<file path="src/rtl/cpu_types_pkg.sv">
`default_nettype none
// ============================================================================
// cpu_types_pkg
// Shared CPU datapath types: hazard scoreboard entry and forwarding constants.
// Build option: HAZARD_FWD_EN selects full forwarding (else stall-only mode).
// Revision: 1.0
// ============================================================================
package cpu_types_pkg;

    // Entry register field is sized for the widest supported register index.
    localparam int c_hz_regw_max = 8;
    localparam int FWD_RF        = 0;

`ifdef HAZARD_FWD_EN
    localparam bit c_hz_fwd_en = 1'b1;
`else
    localparam bit c_hz_fwd_en = 1'b0;
`endif

    typedef struct packed {
        logic                     valid;
        logic                     wen;
        logic [c_hz_regw_max-1:0] wsel;
        logic                     is_load;
    } hz_entry_t;

endpackage
`default_nettype wire

</file>
<file path="src/rtl/hazard_match.sv">
`default_nettype none
// ============================================================================
// hazard_match
// Per-operand priority encoder over in-flight entries (youngest stage wins).
// Build option: HAZARD_FWD_EN (via cpu_types_pkg) chooses the stall rule.
// Revision: 1.0
// ============================================================================
module hazard_match
    import cpu_types_pkg::*;
#(
    parameter int NSTAGES = 3,
    parameter int LOADLAT = 1,
    parameter int REGW    = 5,
    parameter int SELW    = 2
) (
    input  logic [NSTAGES*$bits(hz_entry_t)-1:0] i_entries,
    input  logic [REGW-1:0]                      i_rsel,
    input  logic                                 i_used,
    output logic                                 o_hit,
    output logic [SELW-1:0]                      o_stage,
    output logic                                 o_unfwd
);

    localparam int c_ew = $bits(hz_entry_t);

    logic [NSTAGES-1:0]       w_match;
    logic [NSTAGES-1:0]       w_load;
    logic [c_hz_regw_max-1:0] w_rsel;
    logic                     w_win_load;
    logic                     w_early;
    int                       w_win_k;

    assign w_rsel = c_hz_regw_max'(i_rsel);

    for (genvar k = 0; k < NSTAGES; k++) begin : g_stage
        hz_entry_t w_ent;
        assign w_ent      = hz_entry_t'(i_entries[k*c_ew +: c_ew]);
        assign w_load[k]  = w_ent.is_load;
        assign w_match[k] = i_used && (i_rsel != '0) && w_ent.valid &&
                            w_ent.wen && (w_ent.wsel == w_rsel);
    end

    always_comb begin
        o_hit      = 1'b0;
        o_stage    = '0;
        o_unfwd    = 1'b0;
        w_win_load = 1'b0;
        w_win_k    = 0;
        w_early    = 1'b0;
        // Scan oldest to youngest so the youngest match overwrites the rest.
        for (int k = NSTAGES - 1; k >= 0; k--) begin
            if (w_match[k]) begin
                o_hit      = 1'b1;
                o_stage    = SELW'(k);
                w_win_load = w_load[k];
                w_win_k    = k;
            end
        end
        for (int k = 0; k < NSTAGES - 1; k++) begin
            if (w_match[k]) begin
                w_early = 1'b1;
            end
        end
        // Without forwarding only the write-through WB stage is safe to read.
        if (c_hz_fwd_en) begin
            o_unfwd = o_hit && w_win_load && (w_win_k < LOADLAT);
        end else begin
            o_unfwd = w_early;
        end
    end

endmodule
`default_nettype wire

</file>
<file path="src/rtl/hazard_scoreboard.sv">
`default_nettype none
// ============================================================================
// hazard_scoreboard
// Decode-side hazard/forwarding unit with stall detection and stall counter.
// Build option: HAZARD_FWD_EN enables operand forwarding from later stages.
// Revision: 1.0
// ============================================================================
module hazard_scoreboard
    import cpu_types_pkg::*;
#(
    parameter int NREAD   = 2,
    parameter int NSTAGES = 3,
    parameter int LOADLAT = 1,
    parameter int REGW    = 5,
    parameter int WORDW   = 32,
    localparam int c_selw = $clog2(NSTAGES + 1)
) (
    input  logic                      CLK,
    input  logic                      RST,
    input  logic                      advance,
    input  logic                      flush,
    input  logic                      issue_valid,
    input  logic                      issue_wen,
    input  logic [REGW-1:0]           issue_wsel,
    input  logic                      issue_load,
    input  logic [NREAD*REGW-1:0]     rsel,
    input  logic [NREAD-1:0]          rsel_used,
    input  logic [NREAD*WORDW-1:0]    rdat,
    input  logic [NSTAGES*WORDW-1:0]  stage_wdat,
    output logic                      stall,
    output logic [NREAD*c_selw-1:0]   fwd_sel,
    output logic [NREAD*WORDW-1:0]    fwd_dat,
    output logic [31:0]               stall_cnt
);

    localparam int c_ew = $bits(hz_entry_t);

    hz_entry_t                  r_ent [NSTAGES];
    hz_entry_t                  w_new;
    logic [NSTAGES*c_ew-1:0]    w_ent_flat;
    logic [NREAD-1:0]           w_hit;
    logic [NREAD-1:0]           w_unfwd;
    logic [NREAD*c_selw-1:0]    w_stage;
    logic                       w_stall;
    logic                       w_accept;
    logic [31:0]                r_stall_cnt;

    for (genvar k = 0; k < NSTAGES; k++) begin : g_flat
        assign w_ent_flat[k*c_ew +: c_ew] = r_ent[k];
    end

    for (genvar i = 0; i < NREAD; i++) begin : g_rd
        int w_k;

        hazard_match #(
            .NSTAGES (NSTAGES),
            .LOADLAT (LOADLAT),
            .REGW    (REGW),
            .SELW    (c_selw)
        ) u_match (
            .i_entries (w_ent_flat),
            .i_rsel    (rsel[i*REGW +: REGW]),
            .i_used    (rsel_used[i]),
            .o_hit     (w_hit[i]),
            .o_stage   (w_stage[i*c_selw +: c_selw]),
            .o_unfwd   (w_unfwd[i])
        );

        always_comb begin
            w_k = int'(w_stage[i*c_selw +: c_selw]);
            if (c_hz_fwd_en && w_hit[i]) begin
                fwd_sel[i*c_selw +: c_selw] = w_stage[i*c_selw +: c_selw] + c_selw'(1);
                fwd_dat[i*WORDW +: WORDW]   = stage_wdat[w_k*WORDW +: WORDW];
            end else begin
                fwd_sel[i*c_selw +: c_selw] = c_selw'(FWD_RF);
                fwd_dat[i*WORDW +: WORDW]   = rdat[i*WORDW +: WORDW];
            end
        end
    end

    // Flush squashes the decoded instruction, so it can never need a stall.
    assign w_stall  = issue_valid && !flush && (|w_unfwd);
    assign w_accept = issue_valid && !w_stall && !flush;
    assign stall    = w_stall;

    always_comb begin
        w_new = '0;
        if (w_accept) begin
            w_new.valid   = 1'b1;
            w_new.wen     = issue_wen;
            w_new.wsel    = c_hz_regw_max'(issue_wsel);
            w_new.is_load = issue_load;
        end
    end

    always_ff @(posedge CLK or posedge RST) begin
        if (RST) begin
            for (int k = 0; k < NSTAGES; k++) begin
                r_ent[k] <= '0;
            end
        end else if (advance) begin
            for (int k = NSTAGES - 1; k > 0; k--) begin
                r_ent[k] <= r_ent[k-1];
            end
            r_ent[0] <= w_new;
        end
    end

    always_ff @(posedge CLK or posedge RST) begin
        if (RST) begin
            r_stall_cnt <= '0;
        end else if (w_stall && (r_stall_cnt != 32'hFFFF_FFFF)) begin
            r_stall_cnt <= r_stall_cnt + 32'd1;
        end
    end

    assign stall_cnt = r_stall_cnt;

endmodule
`default_nettype wire
</file>
<file path="config.mk">
export PLATFORM = ihp-sg13g2
export DESIGN_NAME = hazard_scoreboard
export DESIGN_NICKNAME = d
export VERILOG_FILES = /design/src/rtl/cpu_types_pkg.sv /design/src/rtl/hazard_match.sv /design/src/rtl/hazard_scoreboard.sv
export SDC_FILE = /design/constraint.sdc
export NUM_CORES = 1
export LEC_CHECK = 0
export ABC_CLOCK_PERIOD_IN_PS = 2000
export BUFFER_PORTS_ARGS = -buffer_cell sg13g2_buf_1
export CAP_MARGIN = 10
export CORE_AREA = 20 20 152 155
export DETAILED_ROUTE_END_ITERATION = 6
export DIE_AREA = 0 0 172 175
export GPL_ROUTABILITY_DRIVEN = 0
export GPL_TIMING_DRIVEN = 0
export PLACE_DENSITY = 0.63
export SETUP_SLACK_MARGIN = 0.15
export SYNTH_ARGS = -nofsm -noshare
export SYNTH_HDL_FRONTEND = slang
export SYNTH_SLANG_ARGS = --single-unit
export TNS_END_PERCENT = 50
</file>
<file path="constraint.sdc">
create_clock -name CLK -period 2 [get_ports CLK]
set_clock_uncertainty 0.15 [all_clocks]
set_input_delay 0.4 -clock CLK [delete_from_list [all_inputs] [get_ports CLK]]
set_output_delay 0.4 -clock CLK [all_outputs]
set_load 0.01 [all_outputs]
</file>
* After elaboration in Yosys (flattened, before gate mapping)
Cells that the tools add are included.
Storage, ports and cells: register bits after elaboration 52, word-level logic and storage cells 42
Cells by class: reductions and logical operators 24, equal/unequal tests 5, $add $sub $neg 1, mux-type cells 5
Operators by type and width (count):
- 32-bit by 1-bit adder with 32-bit output (second input constant) | 1
- 8-bit by 5-bit equality test with 1-bit output | 4
- 32-bit inequality test (second input constant) | 1
- 1-bit logical AND | 19
- 11-bit two-way mux | 1
- 5-bit nonzero test | 2
- 1-bit two-way mux | 4
- 1-bit logical NOT | 2
- 2-bit OR reduction | 1

* Logic depth before layout (Yosys ltp)
Gate-level depths: netlist of run 1.
word-level depth 13, depth in mapped cells 9, depth with buffers taken out 7

* By module
A second synthesis of run 1 with hierarchy kept.
Unflattened totals: cells, all modules 356, area total of the unflattened synthesis 5976.4 um^2
Modules (own cells, without submodules):
- hazard_scoreboard | seq. area each 2743.4 um^2, area an instance 4969.4 um^2, cells each 276, instances 1
- hazard_match (g_rd[1].u_match) | seq. area each 0.0 um^2, area an instance 508.0 um^2, cells each 40, instances 1
- hazard_match (g_rd[0].u_match) | seq. area each 0.0 um^2, area an instance 499.0 um^2, cells each 40, instances 1

* Least setup slack after synthesis of run 1
No wires, ideal clock.
path type input port to output port, from in rsel[6], to out stall, arrival 1191 ps, buffers on the path 2, setup slack 259 ps, stages on the path 8, cell sequence xor2_1 > nor4_2 > nand4_1 > a21oi_2 > o21ai_1 > buf_4 > buf_4 > inv_1
On the way: cells in the longest elaborated chain, start to end 9, elaborated cells between the ends (all ways) 14, those cells by class 2 x eq/ne; 2 x mux; 10 x reduce/logical
RTL lines:
- start: declaration | line hazard_scoreboard.sv:26 | input logic [NREAD*REGW-1:0] rsel,
- 5-bit nonzero test | line hazard_match.sv:39 | assign w_match[k] = i_used && (i_rsel != '0) && w_ent.valid &&
- 1-bit logical AND (3 in series) | line hazard_match.sv:39
- 1-bit logical AND | line hazard_match.sv:40 | w_ent.wen && (w_ent.wsel == w_rsel);
- 1-bit two-way mux | line hazard_match.sv:60 | if (w_match[k]) begin
- 1-bit two-way mux * | line hazard_match.sv:60
- 2-bit OR reduction * | line hazard_scoreboard.sv:82 | assign w_stall = issue_valid && !flush && (|w_unfwd);
- 1-bit logical AND * | line hazard_scoreboard.sv:82
- end: declaration | line hazard_scoreboard.sv:30 | output logic stall,
Mark *: on every way between the ends. The rest lies on a longest branch, timed or not.

* Worst setup path in the final report of run 1
from in rsel[9], to out stall
Same word-level chain as after synthesis.

==> results by group, run 1 <==
Floorplan
  • Die area: 30,100 µm²
  • Std cell rows: 35
  • Die height: approximately 180 µm
  • Io pins: 285
  • # Taps: 0
  • Floorplan core area: around 17,000 µm²
  • Die W: 172 µm
  • Starting density of the core: 29.2%

CTS
  • Clk root buf: buf_4
  • Insertion delay to the later sink of the worst-skew pair: 230 ps
  • Inserted Clock Buffers: 9
  • Max clock buf depth: 2
  • Worst-path clk slew: 50 ps
  • Clock Sink Count: 46
  • CTS Hold Bufs: 0
  • CTS H-tree lvls: 3
  • CTS tree: built

Critical path
  • Worst R2R Setup Slack: 210 ps
  • Worst Path Required: 1450 ps
  • Startpoint types: input pin
  • Critical setup path kind: input pin to primary output
  • Crit path arrival time: 1390 ps
  • Worst-path maximum fanout: 3
  • Endpoint type of the worst setup path: primary output

Pwr
  • PwrDens: 276 nW/µm²
  • Pwr Total: 1.82 mW
  • Static Leakage: 702 nW
  • VDD IR max: ~0.0045 V

Yosys
  • Syn Std Cell Area: a little over 5000 µm²
  • Most frequent cells after synthesis: 70 x buf_1, 46 x dfrbpq_1, 37 x xor2_1
  • Cells after Synth: 303
  • Most numerous cell in the Yosys netlist: buf_1
  • Main synth FF type: dfrbpq_1
  • Seq/Total Area, Yosys: 44.3%
  • Synth top area cells: dfrbpq_1 44%, xor2_1 11%, buf_1 10%
  • Unique masters post-synth: 30
  • Yosys top cell area share: 44.3%
  • FF+latch count, synth: 46
  • Ys Warns: 1
  • Avg Cell Area, Syn: roughly 17 µm²
  • Synth area leader: dfrbpq_1

Cells and area
  • Share of cells above drive strength 1: 14.2%
  • Total Nets Final: 648
  • Antenna cells: 0
  • Layout area overhead: 29.6%
  • Fillers: approximately 1,100
  • Fin cells: about 460
  • Reg area: 2270 µm²
  • Design area: 6580 µm²
  • Multi-input logic area: 2160 µm²

Timing
  • Final Hold Viols: 0
  • Final period util: 96.9%
  • Slew Limit Fails: 0
  • Setup TNS Final: 0 ps
  • Slew @ Worst Pin: between 400 and 500 ps
  • RSZ-0062 raised after global routing: yes
  • Max-fanout violation count: 0
  • # setup viols final: 0
  • Rel. slew slack: a little over four fifths
  • Maximum clock rate: 0.516 GHz
  • Final WS setup: between 60 and 70 ps
  • Minimum clock period: 1940 ps

Drt
  • Iter 0 DRT Violations: 111
  • Vias: around 2,500
  • DR WL/cell: 30.1 µm
  • Routed vias/inst: 5.32
  • Routed Metal2 length: between 7000 and 8000 µm
  • WL Metal4: around 140 µm
  • Metal3 wire len: 6030 µm
  • Final ANT Viol Nets: 0
  • TritonRoute pass-1 iters: 4
  • Post-route DRC: 0
  • Routed WL: 14,000 µm

Global route
  • Antenna violations before repair: 0
  • GR Util All Layers: 6.16%
  • Vias in the first global route: between 2,000 and 3,000
  • Remaining Overflow, GRT: 0
  • Largest net degree at the start of global routing: 9
  • Global-route wire length before repair: 20,200 µm

Place
  • Area post-placement: approximately 6100 µm²
  • Placed insts: 440
  • Pre-CTS setup slack: -196 ps
  • HPWL Detailed: 11,800 µm
  • Port-buffer cells: 119

Run status
  • Status: finished clean

Job
  • Max-cap violations: 0

Min path
  • Worst Hold Class: register to register
## path summary, 6_finish.rpt
kind | from | endpoint | depth (start not counted)
max in group asynchronous | RST | r_ent[20] | 4
hold reg to reg | stall_cnt[28] | stall_cnt[28] | 1
setup reg to reg | r_ent[26] | stall_cnt[23] | 11
setup / recovery | rsel[9] | stall | 11
hold / removal | stall_cnt[28] | stall_cnt[28] | 1
min in group asynchronous | RST | r_ent[27] | 3
## final cells by class
class / count / share of cell area, %
inverters: 12 / 1.07
tie cells: 4 / 0.441
clock inverters: 2 / 0.165
repair buffers: 147 / 18.9
multi-input cells: 167 / 32.7
plain buffers: 77 / 10.1
flip-flops and latches: 46 / 34.5
clock buffers: 9 / 1.98
## flip-flops by register name, summed over array words and instances, names as in the netlist
name and flops:
stall_cnt 32, r_ent 14
## logic make-up after synthesis
family | Yosys count | synth area share, %
other | 1 | 0.143
AOI/OAI and AO/OA | 15 | 3.39
DFF | 46 | 44.3
muxes | 8 | 2.86
and+or+nand+nor | 96 | 21.3
buffers and inverters | 89 | 14.2
xor gates and xnor gates | 48 | 13.7
## cells in the final DEF (no fill, tap or decap), types with 10 or more instances in the layout
cell type / instances
nand4_1: 12
inv_1: 13
nand2_1: 11
nor4_2: 13
xnor2_1: 11
xor2_1: 37
nor3_1: 10
nand3_1: 10
buf_4: 17
dfrbpq_2: 11
buf_1: 201
dfrbpq_1: 35
## report_power, final
part	switching (mW)	internal (mW)
Clock	0.200	0.168
Sequential	0.0145	1.25
Combinational	0.0907	0.0923
Total	0.305	1.51
## routing by layer
layer	vias up	part of all wire (%)	GRT usage [%]
Metal3	39	43	9.53
Metal2	1107	56	15.7
Metal1	1323	-	-
Metal4	0	1.0	0
Metal5	-	0	0
## per-stage QoR
step	util (%)	hold slack (ps)
floorplan	-	140
global placement	34.3	130
detailed placement	34.9	131
CTS	37.1	147
global route	37.8	160
finish	37.8	140
## timing repair
action                     4_1_cts  5_1_grt
gates resized for setup         32       17
setup endpoints to repair       22       36
pin swaps                       12       12
setup buffers                    7        6
## critical path, cell delays in order
cell,delay [ps]
buf_2,80
xor2_1,110
nor4_2,140
nand4_1,140
a21oi_2,120
o21ai_1,80
buf_4,90
buf_8,70
buf_8,70
inv_4,20
buf_8,60
(Power assumes the default switching activity.)
==> inputs of run 2 (changes only) <==
- CELL_PAD_IN_SITES_DETAIL_PLACEMENT: default -> 1
- CELL_PAD_IN_SITES_GLOBAL_PLACEMENT: default -> 1
- CORE_AREA: 20 20 152 155 -> 20 20 156 159
- DIE_AREA: 0 0 172 175 -> 0 0 176 179
- PLACE_DENSITY: 0.63 -> 0.81
==> run 2 against run 1 <==
  * Worst hold slack better by 5.2 ps
  * Combinational power is essentially flat
  * Via count increased by 1.2%
  * Register-to-register slack about the same
  * Die area is 4.7% higher
  * Wire length is 8.8% higher
  * Cell count is 0.22% higher
  * Worst setup slack got worse by 19 ps
  * Maximum frequency down 0.95%
  * Global-route usage increased by 0.26 points
  * Core utilization is 1.8 points lower
  * Design area grew 1.1%
  * Critical endpoint unchanged
  * Highest routed layer unchanged
==> results by group, run 2 (synthesis results as in run 1) <==
Pwr
  • PwrDens: 274 nW/µm²
  • Comb pwr share: under 10%
  • Net Sw Power: 0.316 mW
  • Seq pwr share: 69.3%
  • Switching fraction of total power: 17.3%
  • VDD IR max: 0.00501 V
  • Clock Power Share: 20.8%
  • Pwr Total: 1.82 mW
  • Internal Power: approximately 1.5 mW
  • Static Leakage: around 730 nW

CTS
  • CTS H-tree lvls: 3
  • Insertion delay to the later sink of the worst-skew pair: 240 ps
  • Clock Sink Count: 46
  • Clk root buf: buf_4
  • Max clock buf depth: 2
  • CTS tree: built
  • Inserted Clock Buffers: 9
  • CTS Hold Bufs: 0
  • Worst-path clk slew: 50 ps

Min path
  • Worst Hold Class: register to register
  • Hold path startpoint: stall_cnt[15]
  • Hold Crit Endpoint: stall_cnt[15]
  • Hold depth: 1

Drt
  • WL Metal4: 64 µm
  • Routed vias/inst: about 5.4
  • Routed Metal2 length: 7900 µm
  • Vias: 2,499
  • Final ANT Viol Nets: 0
  • TritonRoute pass-1 iters: 4
  • Iter 0 DRT Violations: 87
  • Routed WL: between 15,000 and 20,000 µm
  • Post-route DRC: 0
  • DR WL/cell: 32.7 µm
  • Metal3 wire len: 7230 µm

Critical path
  • Endpoint type of the worst setup path: primary output
  • Worst R2R Setup Slack: 210 ps
  • Worst-path maximum fanout: 3
  • Crit path arrival time: 1410 ps
  • Worst Reg-to-Reg Cells: 12
  • Worst r2r src: r_ent[15]
  • Critical setup path kind: input pin to primary output
  • Reg-to-reg endpoint: stall_cnt[21]
  • Startpoint types: input pin
  • Worst Path Required: about 1500 ps

Global route
  • Largest net degree at the start of global routing: 9
  • Global-route wire length before repair: about 22,000 µm
  • Remaining Overflow, GRT: 0
  • Antenna violations before repair: 0
  • Vias in the first global route: around 2,800
  • GR Util All Layers: 6.42%

Place
  • HPWL Detailed: roughly 13,000 µm
  • Port-buffer cells: 119
  • Pre-CTS setup slack: -252 ps

Timing
  • RSZ-0062 raised after global routing: yes
  • Final WS setup: 44.2 ps
  • Final Hold Viols: 0
  • Rel. slew slack: between 80% and 90%
  • Final period util: 97.8%
  • # setup viols final: 0
  • Max-fanout violation count: 0
  • Slew @ Worst Pin: 324 ps
  • Maximum clock rate: 0.511 GHz
  • Minimum clock period: 1960 ps
  • Slew Limit Fails: 0

Floorplan
  • Die height: 179 µm
  • Die area: 31,500 µm²
  • Floorplan core area: 18,500 µm²
  • Std cell rows: 36
  • Starting density of the core: 27.5%
  • # Taps: 0
  • Die W: roughly 180 µm
  • Io pins: between 200 and 300

Cells and area
  • Most common cell after layout, fill and taps aside: buf_1
  • Share of cells above drive strength 1: roughly 15%
  • Total Nets Final: about 650
  • Max reg flops: 32
  • Antenna cells: 0
  • Layout area overhead: 31.0%
  • Commonest non-fill, non-tap cells in the layout: 203 x buf_1, 37 x xor2_1, 36 x dfrbpq_1

Run status
  • Status: finished clean

Job
  • Max-cap violations: 0
==> run 2: cell types whose count changed in the layout (fill, tap and decap cells not counted), moves of 2 or more <==
cell / change
nor3_1: -4
nor3_2: +4
buf_1: +2
buf_2: -2
buf_8: +2
==> run 2: final cells by class <==
cell class | count | area, µm²
Fill cell | 1357 | 11800
Sequential cell | 46 | 2270
Multi-Input combinational cell | 167 | 2200
Timing Repair Buffer | 148 | 1280
Buffer | 77 | 668
Clock buffer | 9 | 131
Inverter | 12 | 78.0
Tie cell | 4 | 29.0
Clock inverter | 2 | 10.9
==> run 2: worst max-delay path, stage by stage <==
cell and delay, ps:
buf_1 90, xor2_1 120, nor4_2 150, nand4_1 130
a21oi_2 120, o21ai_1 80, buf_4 90, buf_8 70
buf_16 70, inv_8 20, buf_8 60
==> run 2: per-stage QoR <==
step	std cells	hold WS, ps	util, %	area, µm²	TNS [ps]
2_1_floorplan	306	140	-	5100	0
3_3_place_gp	425	131	32.3	5970	-38.9
3_5_place_dp	440	130	32.9	6080	-3720
4_1_cts	458	146	34.8	6430	0
5_1_grt	465	153	36.0	6660	-53.3
6_report	465	145	36.0	6660	0
==> run 2: power by group through the flow <==
stage | Sequential (mW) | Clock [mW] | Combinational [mW]
final | 1.26 | 0.379 | 0.180
after global routing | 1.26 | 0.427 | 0.199
after CTS | 1.26 | 0.393 | 0.183
after detailed placement | 1.28 | 0 | 0.173
after global placement | 1.28 | 0 | 0.164
after floorplan | 1.27 | 0 | 0.0992
==> run 2: worst max path at each step <==
stage / startpoint / endpoint / slack [ps] / depth (start not counted)
after global placement: rsel[4] / stall / -40 / 10
final: rsel[4] / stall / 40 / 11
after global routing: r_ent[24] / stall / -50 / 10
after floorplan: rsel[6] / stall / 260 / 8
after detailed placement: rsel[4] / stall / -250 / 11
after CTS: r_ent[15] / stall / 30 / 10
==> run 2: routing by layer <==
layer   global-route usage [%]  part of all wire (%)
Metal4                       0                  0.42
Metal5                       0                     0
Metal3                    10.9                    48
Metal2                    15.2                    52
==> run 2: timing repair <==
item / 4_1_cts / 5_1_grt
endpoints found under the hold margin: 0 / 0
endpoints found under the setup margin: 25 / 33
setup buffers: 7 / 7
pin swaps: 13 / 23
gates resized for setup: 29 / 28
==> inputs of run 3 (changes only) <==
- PLACE_DENSITY: 0.81 -> 0.91
==> run 3 against run 2 <==
  * Maximum frequency decreased by 1.2%
  * Critical path type unchanged
  * Largest cell class unchanged
  * Via count decreased by 1.3%
  * Highest routed layer unchanged
  * Die area unchanged
==> results by group, run 3 (synthesis results as in run 1) <==
Global route
  • GR Util All Layers: 6.48%
  • Largest net degree at the start of global routing: 9
  • Vias in the first global route: 2,748
  • Global-route wire length before repair: 22,000 µm
  • Antenna violations before repair: 0
  • Remaining Overflow, GRT: 0

Floorplan
  • Floorplan core area: between 15,000 and 20,000 µm²
  • Starting density of the core: 27.5%
  • Std cell rows: 36
  • Io pins: 285
  • Die W: between 150 and 200 µm
  • # Taps: 0
  • Die area: between 30,000 and 40,000 µm²
  • Die height: between 150 and 200 µm

CTS
  • Max clock buf depth: 2
  • CTS tree: built
  • CTS H-tree lvls: 3
  • Worst-path clk slew: approximately 40 ps
  • Insertion delay to the later sink of the worst-skew pair: 230 ps
  • Clk root buf: buf_4
  • Clock Sink Count: 46
  • Inserted Clock Buffers: 9

Pwr
  • PwrDens: 274 nW/µm²
  • VDD IR max: 0.00380 V
  • Static Leakage: 731 nW
  • Pwr Total: 1.82 mW

Drt
  • Iter 0 DRT Violations: 71
  • Routed vias/inst: 5.26
  • DR WL/cell: between 30 and 40 µm
  • Metal3 wire len: approximately 7000 µm
  • TritonRoute pass-1 iters: 4
  • Post-route DRC: 0
  • Routed Metal2 length: ~8000 µm
  • WL Metal4: 107 µm
  • Vias: between 2,000 and 2,500
  • Routed WL: 15,300 µm
  • Final ANT Viol Nets: 0

Place
  • Port-buffer cells: 119
  • HPWL Detailed: approximately 13,000 µm
  • Area post-placement: 6080 µm²

Timing
  • Minimum clock period: a little under 2000 ps
  • Final period util: 98.9%
  • Slew Limit Fails: 0
  • # setup viols final: 0
  • Max-fanout violation count: 0
  • RSZ-0062 raised after global routing: yes
  • Final Hold Viols: 0
  • Maximum clock rate: 0.505 GHz
  • Slew @ Worst Pin: between 400 and 500 ps
  • Rel. slew slack: 83.3%

Critical path
  • Worst-path maximum fanout: 3
  • Worst Path Required: roughly 1500 ps
  • Critical setup path kind: input pin to primary output
  • Crit path arrival time: 1430 ps
  • Startpoint types: input pin
  • Endpoint type of the worst setup path: primary output

Min path
  • Worst Hold Class: register to register

Job
  • Max-cap violations: 0

Cells and area
  • Most common cell after layout, fill and taps aside: buf_1
  • Total Nets Final: roughly 650
  • Share of cells above drive strength 1: 13.6%
  • Max reg flops: 32
  • Commonest non-fill, non-tap cells in the layout: 205 x buf_1, 38 x dfrbpq_1, 37 x xor2_1
  • Layout area overhead: 30.6%
  • Antenna cells: 0
  • Design area: 6640 µm²

Run status
  • Status: finished clean
==> run 3: changes by cell type in the layout (fill, tap and decap cells not counted), moves of 2 or more <==
cell and change:
buf_16 +2, nor3_2 -4, dfrbpq_1 +2, nor3_1 +4
buf_1 +2, dfrbpq_2 -2, buf_2 +5, buf_8 -6
==> run 3: worst paths after layout <==
path,start,end,slack [ps],cells past startpoint
max in group asynchronous,RST,stall_cnt[12],980,4
max,rsel[8],stall,20,11
max reg2reg,r_ent[15],stall_cnt[3],170,12
min reg2reg,stall_cnt[15],stall_cnt[15],150,1
min,stall_cnt[15],stall_cnt[15],150,1
min in group asynchronous,RST,r_ent[32],380,3
==> run 3: worst max-delay path: stages <==
cell and delay (ps):
buf_4 70, xor2_1 120, nor4_2 170, nand4_1 150, a21oi_2 120, o21ai_1 80
buf_4 90, buf_8 80, buf_16 70, inv_8 20, buf_8 60
==> run 3: power by group <==
part / internal (mW) / total, mW / switching (mW)
Sequential: 1.25 / 1.26 / 0.0142
Combinational: 0.0884 / 0.181 / 0.0923
Clock: 0.169 / 0.377 / 0.207
==> run 3: metrics by stage <==
| step | std cells | utilization, % | worst slack [ps] | setup TNS (ps) | hold slack (ps) |
|---|---|---|---|---|---|
| 2_1_floorplan | 306 | - | 259 | 0 | 140 |
| 3_3_place_gp | 425 | 32.3 | -30.3 | -30.3 | 129 |
| 3_5_place_dp | 440 | 32.9 | -274 | -4280 | 132 |
| 4_1_cts | 460 | 34.8 | 19.8 | 0 | 150 |
| 5_1_grt | 469 | 35.9 | -66.4 | -66.4 | 161 |
| 6_report | 469 | 35.9 | 21.2 | 0 | 147 |
==> run 3: cell type report <==
| class | count | area, µm² |
|---|---|---|
| Fill cell | 1345 | 11800 |
| Clock inverter | 2 | 10.9 |
| Clock buffer | 9 | 131 |
| Tie cell | 4 | 29.0 |
| Multi-Input combinational cell | 167 | 2160 |
| Inverter | 12 | 78.0 |
| Sequential cell | 46 | 2270 |
| Timing Repair Buffer | 152 | 1300 |
| Buffer | 77 | 668 |
==> run 3: routing by layer <==
| layer | track usage (%) | share of wire [%] | vias to the layer above |
|---|---|---|---|
| Metal4 | 0 | 0.70 | 0 |
| Metal2 | 15.9 | 53 | 1120 |
| Metal5 | 0 | 0 | - |
| Metal1 | - | - | 1328 |
| Metal3 | 10.7 | 46 | 19 |
==> run 3: what timing repair did <==
item / in CTS / in global routing
hold buffers: 0 / 0
pin swaps: 11 / 7
endpoints found under the setup margin: 27 / 37
gates resized for setup: 25 / 25
setup buffers: 9 / 9
